[config.mk]
export PLATFORM = ihp-sg13g2
export DESIGN_NAME = id_stage
export DESIGN_NICKNAME = d
export VERILOG_FILES = /design/src/rtl/id_stage.sv
export SDC_FILE = /design/constraint.sdc
export NUM_CORES = 2
export LEC_CHECK = 0
export BUFFER_PORTS_ARGS = -buffer_cell sg13g2_buf_2
export CAP_MARGIN = 20
export CELL_PAD_IN_SITES_DETAIL_PLACEMENT = 1
export CELL_PAD_IN_SITES_GLOBAL_PLACEMENT = 1
export CORE_ASPECT_RATIO = 0.8
export CORE_MARGIN = 24
export CORE_UTILIZATION = 24
export CTS_CLUSTER_SIZE = 5
export DETAILED_ROUTE_END_ITERATION = 16
export PLACE_DENSITY_LB_ADDON = 0.15
export RECOVER_POWER = 100
export SLEW_MARGIN = 5
export SYNTH_ARGS = -nofsm -noshare
export SYNTH_HDL_FRONTEND = slang
export SYNTH_SLANG_ARGS = --single-unit
[constraint.sdc]
create_clock -name clk -period 17.3 [get_ports clk]
set_input_delay 0.865 -clock clk [delete_from_list [all_inputs] [get_ports clk]]
set_output_delay 0.865 -clock clk [all_outputs]
set_load 0.1 [all_outputs]
[src/rtl/id_stage.sv]
// id_stage: instruction-decode stage of the 5-stage MIPS pipeline.
// Holds the IF/ID pipeline register and the 32-entry register file. It decodes
// control, sign-extends the immediate and detects load-use and branch operand
// hazards. Branches and jumps are resolved here. Every ID_* output is
// combinational from IF/ID and the register file, and feeds the ID/EXE register.
module id_stage #(
   parameter int DATA_W = 32,
   parameter int RA_W   = 5
) (
   input  logic              clk,
   input  logic              rst,
   input  logic [DATA_W-1:0] IF_pc_plus4,
   input  logic [DATA_W-1:0] IF_instr,
   input  logic              WB_reg_write,
   input  logic [RA_W-1:0]   WB_write_addr,
   input  logic [DATA_W-1:0] WB_write_data,
   input  logic              EXE_mem_read,
   input  logic              EXE_reg_write,
   input  logic [RA_W-1:0]   EXE_dest,
   input  logic              MEM_mem_read,
   input  logic [RA_W-1:0]   MEM_dest,
   output logic              pc_write,
   output logic [1:0]        pc_src,
   output logic [DATA_W-1:0] branch_target,
   output logic [DATA_W-1:0] jump_target,
   output logic              ID_mem_to_reg,
   output logic              ID_reg_write,
   output logic              ID_mem_write,
   output logic              ID_mem_read,
   output logic              ID_alu_src,
   output logic              ID_reg_dst,
   output logic [2:0]        ID_alu_op,
   output logic [DATA_W-1:0] ID_pc_plus4,
   output logic [DATA_W-1:0] ID_rs,
   output logic [DATA_W-1:0] ID_rt,
   output logic [DATA_W-1:0] ID_immediate,
   output logic [RA_W-1:0]   ID_reg_address_rs,
   output logic [RA_W-1:0]   ID_reg_address_rt,
   output logic [RA_W-1:0]   ID_reg_address_rd
);

   localparam int NUM_REGS = 1 << RA_W;

   localparam logic [5:0] OP_RTYPE = 6'b000000;
   localparam logic [5:0] OP_LW    = 6'b100011;
   localparam logic [5:0] OP_SW    = 6'b101011;
   localparam logic [5:0] OP_ADDI  = 6'b001000;
   localparam logic [5:0] OP_SLTI  = 6'b001010;
   localparam logic [5:0] OP_ANDI  = 6'b001100;
   localparam logic [5:0] OP_ORI   = 6'b001101;
   localparam logic [5:0] OP_BEQ   = 6'b000100;
   localparam logic [5:0] OP_BNE   = 6'b000101;
   localparam logic [5:0] OP_J     = 6'b000010;

   localparam logic [5:0] FN_ADD = 6'b100000;
   localparam logic [5:0] FN_SUB = 6'b100010;
   localparam logic [5:0] FN_AND = 6'b100100;
   localparam logic [5:0] FN_OR  = 6'b100101;
   localparam logic [5:0] FN_SLT = 6'b101010;

   localparam logic [2:0] ALU_ADD = 3'b000;
   localparam logic [2:0] ALU_SUB = 3'b001;
   localparam logic [2:0] ALU_AND = 3'b010;
   localparam logic [2:0] ALU_OR  = 3'b011;
   localparam logic [2:0] ALU_SLT = 3'b100;

   localparam logic [1:0] PC_SEQ    = 2'b00;
   localparam logic [1:0] PC_BRANCH = 2'b01;
   localparam logic [1:0] PC_JUMP   = 2'b10;

   logic [DATA_W-1:0] instr_q;
   logic [DATA_W-1:0] pc_plus4_q;
   logic [DATA_W-1:0] regs [NUM_REGS];

   logic [5:0]        opcode;
   logic [5:0]        funct;
   logic [RA_W-1:0]   rs_addr;
   logic [RA_W-1:0]   rt_addr;
   logic [RA_W-1:0]   rd_addr;
   logic [DATA_W-1:0] rs_data;
   logic [DATA_W-1:0] rt_data;
   logic [DATA_W-1:0] imm_ext;

   logic              dec_mem_to_reg;
   logic              dec_reg_write;
   logic              dec_mem_write;
   logic              dec_mem_read;
   logic              dec_alu_src;
   logic              dec_reg_dst;
   logic [2:0]        dec_alu_op;
   logic              is_beq;
   logic              is_bne;
   logic              is_j;

   logic              load_use;
   logic              rs_dep;
   logic              rt_dep;
   logic              branch_hazard;
   logic              stall;
   logic              taken;
   logic              flush;

   assign opcode  = instr_q[31:26];
   assign funct   = instr_q[5:0];
   assign rs_addr = instr_q[25:21];
   assign rt_addr = instr_q[20:16];
   assign rd_addr = instr_q[15:11];
   assign imm_ext = {{(DATA_W-16){instr_q[15]}}, instr_q[15:0]};

   // IF/ID register: a stall holds it, and a flush turns the incoming instruction into a bubble
   always_ff @(posedge clk or posedge rst) begin
      if (rst) begin
         instr_q    <= '0;
         pc_plus4_q <= '0;
      end else if (stall) begin
         instr_q    <= instr_q;
         pc_plus4_q <= pc_plus4_q;
      end else if (flush) begin
         instr_q    <= '0;
         pc_plus4_q <= IF_pc_plus4;
      end else begin
         instr_q    <= IF_instr;
         pc_plus4_q <= IF_pc_plus4;
      end
   end

   // Register file write port; $0 is never written
   always_ff @(posedge clk or posedge rst) begin
      if (rst) begin
         for (int i = 0; i < NUM_REGS; i++) begin
            regs[i] <= '0;
         end
      end else if (WB_reg_write && (WB_write_addr != '0)) begin
         regs[WB_write_addr] <= WB_write_data;
      end
   end

   // Read ports: $0 reads zero, and a same-cycle writeback to the read address is forwarded
   always_comb begin
      rs_data = regs[rs_addr];
      rt_data = regs[rt_addr];
      if (rs_addr == '0) begin
         rs_data = '0;
      end else if (WB_reg_write && (WB_write_addr == rs_addr)) begin
         rs_data = WB_write_data;
      end
      if (rt_addr == '0) begin
         rt_data = '0;
      end else if (WB_reg_write && (WB_write_addr == rt_addr)) begin
         rt_data = WB_write_data;
      end
   end

   // Control decode; anything unrecognised decodes as a bubble
   always_comb begin
      dec_mem_to_reg = 1'b0;
      dec_reg_write  = 1'b0;
      dec_mem_write  = 1'b0;
      dec_mem_read   = 1'b0;
      dec_alu_src    = 1'b0;
      dec_reg_dst    = 1'b0;
      dec_alu_op     = ALU_ADD;
      is_beq         = 1'b0;
      is_bne         = 1'b0;
      is_j           = 1'b0;
      case (opcode)
         OP_RTYPE: begin
            case (funct)
               FN_ADD: begin dec_reg_dst = 1'b1; dec_reg_write = 1'b1; dec_alu_op = ALU_ADD; end
               FN_SUB: begin dec_reg_dst = 1'b1; dec_reg_write = 1'b1; dec_alu_op = ALU_SUB; end
               FN_AND: begin dec_reg_dst = 1'b1; dec_reg_write = 1'b1; dec_alu_op = ALU_AND; end
               FN_OR:  begin dec_reg_dst = 1'b1; dec_reg_write = 1'b1; dec_alu_op = ALU_OR;  end
               FN_SLT: begin dec_reg_dst = 1'b1; dec_reg_write = 1'b1; dec_alu_op = ALU_SLT; end
               default: ;
            endcase
         end
         OP_LW: begin
            dec_alu_src    = 1'b1;
            dec_mem_read   = 1'b1;
            dec_mem_to_reg = 1'b1;
            dec_reg_write  = 1'b1;
         end
         OP_SW: begin
            dec_alu_src   = 1'b1;
            dec_mem_write = 1'b1;
         end
         OP_ADDI: begin dec_alu_src = 1'b1; dec_reg_write = 1'b1; dec_alu_op = ALU_ADD; end
         OP_SLTI: begin dec_alu_src = 1'b1; dec_reg_write = 1'b1; dec_alu_op = ALU_SLT; end
         OP_ANDI: begin dec_alu_src = 1'b1; dec_reg_write = 1'b1; dec_alu_op = ALU_AND; end
         OP_ORI:  begin dec_alu_src = 1'b1; dec_reg_write = 1'b1; dec_alu_op = ALU_OR;  end
         OP_BEQ:  is_beq = 1'b1;
         OP_BNE:  is_bne = 1'b1;
         OP_J:    is_j = 1'b1;
         default: ;
      endcase
   end

   // Hazards: load-use on either source, or a branch operand still being produced in EXE/MEM
   always_comb begin
      load_use      = EXE_mem_read && (EXE_dest != '0) &&
                      ((EXE_dest == rs_addr) || (EXE_dest == rt_addr));
      rs_dep        = (rs_addr != '0) &&
                      ((EXE_reg_write && (EXE_dest == rs_addr)) || (MEM_mem_read && (MEM_dest == rs_addr)));
      rt_dep        = (rt_addr != '0) &&
                      ((EXE_reg_write && (EXE_dest == rt_addr)) || (MEM_mem_read && (MEM_dest == rt_addr)));
      branch_hazard = (is_beq || is_bne) && (rs_dep || rt_dep);
      stall         = load_use || branch_hazard;
   end

   // Next-PC selection; a taken branch or jump flushes the instruction fetched behind it
   always_comb begin
      taken    = (is_beq && (rs_data == rt_data)) || (is_bne && (rs_data != rt_data));
      pc_write = !stall;
      pc_src   = PC_SEQ;
      flush    = 1'b0;
      if (!stall) begin
         if (taken) begin
            pc_src = PC_BRANCH;
            flush  = 1'b1;
         end else if (is_j) begin
            pc_src = PC_JUMP;
            flush  = 1'b1;
         end
      end
   end

   // A stall sends a bubble downstream by zeroing all control
   always_comb begin
      if (stall) begin
         ID_mem_to_reg = 1'b0;
         ID_reg_write  = 1'b0;
         ID_mem_write  = 1'b0;
         ID_mem_read   = 1'b0;
         ID_alu_src    = 1'b0;
         ID_reg_dst    = 1'b0;
         ID_alu_op     = ALU_ADD;
      end else begin
         ID_mem_to_reg = dec_mem_to_reg;
         ID_reg_write  = dec_reg_write;
         ID_mem_write  = dec_mem_write;
         ID_mem_read   = dec_mem_read;
         ID_alu_src    = dec_alu_src;
         ID_reg_dst    = dec_reg_dst;
         ID_alu_op     = dec_alu_op;
      end
   end

   assign branch_target     = pc_plus4_q + {imm_ext[DATA_W-3:0], 2'b00};
   assign jump_target       = {pc_plus4_q[DATA_W-1:DATA_W-4], instr_q[25:0], 2'b00};
   assign ID_pc_plus4       = pc_plus4_q;
   assign ID_rs             = rs_data;
   assign ID_rt             = rt_data;
   assign ID_immediate      = imm_ext;
   assign ID_reg_address_rs = rs_addr;
   assign ID_reg_address_rt = rt_addr;
   assign ID_reg_address_rd = rd_addr;

endmodule

### Yosys cells after proc, flatten, opt, wreduce, memory -nomap -nowiden

Cells that the tools add are included.

| storage, ports and cells | value |
|---|---|
| output and inout port bits | 219 |
| logic and storage cells | 134 |
| input bits | 117 |
| register bits | 1088 |

| cells by class | value |
|---|---|
| order comparisons | 4 |
| bitwise logic cells | 3 |
| mux-type cells | 37 |
| equality and inequality tests | 22 |
| add/subtract/negate cells | 1 |
| reduce and logical (&&, ||, !) cells | 33 |

Operator list:

| kind | number |
|---|---|
| 1024-bit bitwise mux | 1 |
| 32-bit binary-select mux with 5-bit select | 2 |
| 32-bit two-way mux | 10 |
| 32-bit demux with 5-bit select | 1 |
| 6-bit equality test, second input constant | 7 |
| 32-bit adder | 1 |
| 32-bit equality test | 1 |
| 32-bit != test | 1 |
| 5-bit equality test | 6 |
| 6-bit by 4-bit equality test with 1-bit output, second input constant | 4 |
| 3-bit case mux with 4 select lines | 2 |
| 5-bit nonzero test | 4 |
| 6-bit greater-or-equal comparator, second input constant | 3 |
| 5-bit NOT with 6-bit output | 3 |
| 1-bit two-way mux | 16 |
| 1-bit logical AND | 15 |
| 6-bit by 3-bit equality test with 1-bit output, second input constant | 2 |
| 5-bit logical NOT | 2 |
| 5-bit OR reduction | 2 |
| 1-bit logical OR | 7 |
| 6-bit by 2-bit equality test with 1-bit output, second input constant | 1 |
| 6-bit logical NOT | 1 |
| 6-bit by 1-bit less-than comparator with 1-bit output, second input constant | 1 |
| 2-bit two-way mux | 3 |
| 4 further kinds | 4 |

### Longest topological paths before layout

| depth | value |
|---|---|
| depth in word-level cells | 12 |
| gate-level depth with buffers | 20 |
| mapped depth without buffers | 12 |

### Least setup slack after synthesis

No wires, ideal clock.

| timing | value |
|---|---|
| path type | input port to output port |
| start point | in WB_write_addr[0] |
| end point | out pc_src[0] |
| stages on the path | 16 |
| path slack | 11966 ps |
| arrival | 4469 ps |
| required time | 16435 ps |
| buffers on the path | 4 |
| cells stage by stage | buf_4 > xnor2_1 > nand4_1 > nor2_2 > buf_4 > nor4_1 > a221oi_1 > xnor2_1 > or2_1 > nor4_1 > nand4_1 > nor4_2 > buf_8 > buf_8 > xnor2_1 > nor3_1 |

| on the way | value |
|---|---|
| word-level cells in the longest chain between the ends | 9 |
| elaborated cells on any way between the ends | 15 |
| classes of those cells | eq/ne: 4; mux: 6; reduce/logical: 5 |

Ends and longest elaborated chain:

| item | RTL line | source |
|---|---|---|
| start, declared | 15 | `input logic [RA_W-1:0] WB_write_addr,` |
| 5-bit equality test * | 149 | `end else if (WB_reg_write && (WB_write_addr == rt_addr)) begin` |
| 1-bit logical AND * | 149 |  |
| 32-bit two-way mux * | 149 |  |
| 32-bit two-way mux * | 147 | `if (rt_addr == '0) begin` |
| named net ID_rt[10] | 35 | `output logic [DATA_W-1:0] ID_rt,` |
| 32-bit equality test or 32-bit != test (tied branches) | 212 | `taken = (is_beq && (rs_data == rt_data)) \|\| (is_bne && (rs_data != rt_data));` |
| 1-bit logical AND | 212 |  |
| 1-bit logical OR * | 212 |  |
| 2-bit two-way mux * | 217 | `if (taken) begin` |
| 2-bit two-way mux * | 216 | `if (!stall) begin` |
| end, declared | 23 | `output logic [1:0] pc_src,` |

The timed path passes the listed nets; every way through them passes the cells marked *.

### Worst setup path after layout

| timing | value |
|---|---|
| start point | reg instr_q[25] |
| end point | out pc_src[0] |

| on the way | value |
|---|---|
| word-level cells in the longest chain between the ends | 11 |
| elaborated cells on any way between the ends | 28 |
| classes of those cells | eq/ne: 5; mux: 7; bitwise: 1; reduce/logical: 15 |

Ends and longest elaborated chain:

| item | RTL line | source |
|---|---|---|
| start, declared | 71 | `logic [DATA_W-1:0] instr_q;` |
| start signal, assigned | 116 | `instr_q <= instr_q;` |
| start signal, assigned | 122 | `instr_q <= IF_instr;` |
| 5-bit NOT with 6-bit output (implied by the code) | 140 | `rs_data = regs[rs_addr];` |
| 32-bit binary-select mux with 5-bit select | 140 |  |
| 32-bit two-way mux (implied by the code) (2 in series) | 140 |  |
| 32-bit two-way mux | 144 | `end else if (WB_reg_write && (WB_write_addr == rs_addr)) begin` |
| 32-bit two-way mux | 142 | `if (rs_addr == '0) begin` |
| 32-bit equality test or 32-bit != test (tied branches) | 212 |  |
| 1-bit logical AND | 212 |  |
| 1-bit logical OR | 212 |  |
| 2-bit two-way mux | 217 |  |
| 2-bit two-way mux * | 216 |  |

Every way passes the cells marked *; elsewhere a longest branch is shown, timed or not. The select of a mux whose other input is x is not followed.

==> impl_metrics.env <==
export IMPL_leakagePower_nw=21570
export IMPL_track_usage_pct=9.506
export IMPL_routedWlPerCell_um=72.72
export IMPL_drc=0
export IMPL_vias=44210
export IMPL_path_class="reg -> out"
export IMPL_first_global_vias=48080
export IMPL_antenna_found_initial=11
export IMPL_rsz0062_at_grt="no"
export IMPL_startpoint="instr_q[25]$_DFFE_PP0N_"
export IMPL_yosysTopAreaCellShare_pct=46.23
export IMPL_clockRootBuffer="buf_16"
export IMPL_grt_max_degree=17
export IMPL_synthCells=4894
export IMPL_fin_skew_ns=0.01602
export IMPL_hold_path_class="reg -> reg"
export IMPL_io_pins=336
export IMPL_synth_cell_types=38
export IMPL_num_rows=160
export IMPL_worstPathArrival_ns=8.72
export IMPL_regArea_sq_um=51730
export IMPL_die_area_sq_um=534500
export IMPL_tns_ns=0
export IMPL_slew_violations=0
export IMPL_core_sq_um=461600
export IMPL_ir_drop_mv=1.407
export IMPL_gp_congestion=0.5011
export IMPL_filler_cell_count=31380
export IMPL_grt_overflow=0
export IMPL_cp_required_ns=16.43
export IMPL_r2r_start="instr_q[25]$_DFFE_PP0N_"
export IMPL_powerDensity_nw_per_um2=76.18
export IMPL_avgSynthCellArea_sq_um=22.87
export IMPL_first_pass_iters=5
export IMPL_fin_crit_sh_pct=55.40
export IMPL_hold_buffers=0
export IMPL_syn_area_sq_um=111900
export IMPL_io_buffers=333
export IMPL_ys_top_cells_by_area="dfrbpq_1, mux2_1, mux4_1"
export IMPL_synth_seq_cells=1056
export IMPL_grt_pass1_wl_mm=535.1
export IMPL_die_y_um=658.8
export IMPL_multi_input_area_sq_um=52040
export IMPL_maxCapViolCount=0
export IMPL_drtAntennaViolNets=0
export IMPL_reg2regPathDepth=17
export IMPL_synth_seq_area_share_pct=46.23
export IMPL_fin_total_pwr_mw=9.515
export IMPL_clk_pin_slew_worst_paths_ns=0.02
export IMPL_yosys_area_top_type="dfrbpq_1"
export IMPL_slew_headroom_pct=15.00
export IMPL_cp_end_kind="output port"
export IMPL_cts_buffers=261
export IMPL_hold_violations=0
export IMPL_cts_resized=0
export IMPL_max_freq_mhz=104.3
export IMPL_r2r_end="instr_q[19]$_DFFE_PP0N_"
export IMPL_reg2reg_slack_ns=8.41
export IMPL_nets=5698
export IMPL_drt_iter0_markers=2313
export IMPL_clock_sinks=1056
export IMPL_postCtsSetupRepairBufs=0
export IMPL_worstMarginPinSlew_ns=2.131
export IMPL_drive_gt1_share_pct=7.241
export IMPL_hold_depth=2
export IMPL_post_route_util_pct=27.06
export IMPL_critPathMaxFanout=8
export IMPL_setup_viol=0
export IMPL_tritoncts="done"
export IMPL_status="finished, violations left"
export IMPL_wl_mm=406.8
export IMPL_syn2layout_area_growth_pct=11.62
export IMPL_ys_warnings_count=1
export IMPL_start_kind="flop"
export IMPL_via_per_inst=7.902
export IMPL_violations="fanout limit"
export IMPL_die_w_um=811.4
export IMPL_insertion_delay_ns=0.47
export IMPL_drv_fanout=1
export IMPL_clk_path_buf_depth=4
export IMPL_min_period_ns=9.585
export IMPL_initial_core_util_pct=24.24
export IMPL_tapCellCount=0
export IMPL_worstSetupEndpoint="pc_src[0]"
export IMPL_place_hpwl_mm=310.5
export IMPL_cts_max_level=5
final cells by class:
cell class | instances | area share, %
multi-input cells | 3079 | 41.66
flip-flops and latches | 1056 | 41.42
clock buffers | 274 | 9.933
repair buffers | 1132 | 6.750
inverters | 49 | 0.2179
tie cells | 2 | 0.01162
clock inverters | 1 | 0.004358
diodes | 1 | 0.004358
state kept, by name, summed over array words and instances, names as in the netlist:
signal,count
ID_pc_plus4,32
regs,992
instr_q,32
cell usage after synthesis, drive strengths merged:
master,count
buf,709
tielo,1
xor2,37
nand3,121
or2,54
nand2,175
nor2b,53
and2,50
dfrbpq,1056
and3,17
or4,14
xnor2,59
nand4,83
nor3,90
nor2,177
mux2,1132
a21o,26
nand2b,71
o21ai,158
a22oi,84
nor4,45
and4,5
mux4,437
a221oi,83
nand3b,14
inv,49
a21oi,76
or3,18
per-stage QoR:
step,hold WS [ns],instance area (sq um),setup slack (ns),cells
after floorplan,0.2717,111900,7.363,4895
after global placement,0.2889,112900,9.780,5318
after detailed placement,0.2923,112900,9.708,5318
after CTS,0.3004,125300,9.066,5593
after global routing,0.3194,124900,7.068,5593
final,0.2970,124900,7.715,5594
worst min-delay path by stage:
| stage | from | endpoint | slack (ns) |
|---|---|---|---|
| 2_1_floorplan | regs[640]$_DFFE_PP0P_ | regs[640]$_DFFE_PP0P_ | 0.27 |
| 3_3_place_gp | regs[651]$_DFFE_PP0P_ | regs[651]$_DFFE_PP0P_ | 0.29 |
| 3_5_place_dp | regs[651]$_DFFE_PP0P_ | regs[651]$_DFFE_PP0P_ | 0.29 |
| 4_1_cts | regs[896]$_DFFE_PP0P_ | regs[896]$_DFFE_PP0P_ | 0.30 |
| 5_1_grt | regs[762]$_DFFE_PP0P_ | regs[762]$_DFFE_PP0P_ | 0.32 |
| 6_report | regs[896]$_DFFE_PP0P_ | regs[896]$_DFFE_PP0P_ | 0.30 |
cell families after synthesis:
kind of cell,Yosys count,synth area share [%]
mux,1569,33.23
flops,1056,46.23
simple gates,987,7.951
buf+inv,758,7.240
compound gates,427,4.093
xor+xnor,96,1.245
other cells,1,0.006486
critical path, cell delays in order, from the launching register on:
cell and delay (ns):
dfrbpq_1 0.44, buf_1 0.38, or3_1 0.23, nor3_1 1.57, nor2_1 1.31, a22oi_1 0.55
xor2_1 0.25, nand3_1 0.52, a221oi_1 0.50, nand4_1 0.57, nor4_1 1.08, xnor2_1 0.20
nor3_1 0.22, buf_1 0.40
where the power goes:
part           switching (mW)  internal [mW]
sequential              0.259           3.90
combinational            1.20          0.831
clock                    1.01           2.29
total                    2.47           7.02
layer usage:
metal / wire length (um) / GRT usage (%)
Metal4: 5471 / 0.1146
Metal5: 987 / 0.08071
Metal2: 196600 / 20.61
Metal3: 203700 / 17.42
layout by cell type, fill, tap and decap left out, types with 54 or more instances in the layout:
cell type,count
nand3_1,121
a221oi_1,83
buf_2,119
a21oi_1,75
mux4_1,437
o21ai_1,158
nor2_1,175
nand2_1,175
a22oi_1,84
nand2b_1,71
or2_1,54
xnor2_1,59
nand4_1,83
buf_16,273
mux2_1,1132
buf_1,1013
nor3_1,89
dfrbpq_1,1056
Power figures use the tool's default switching activity.
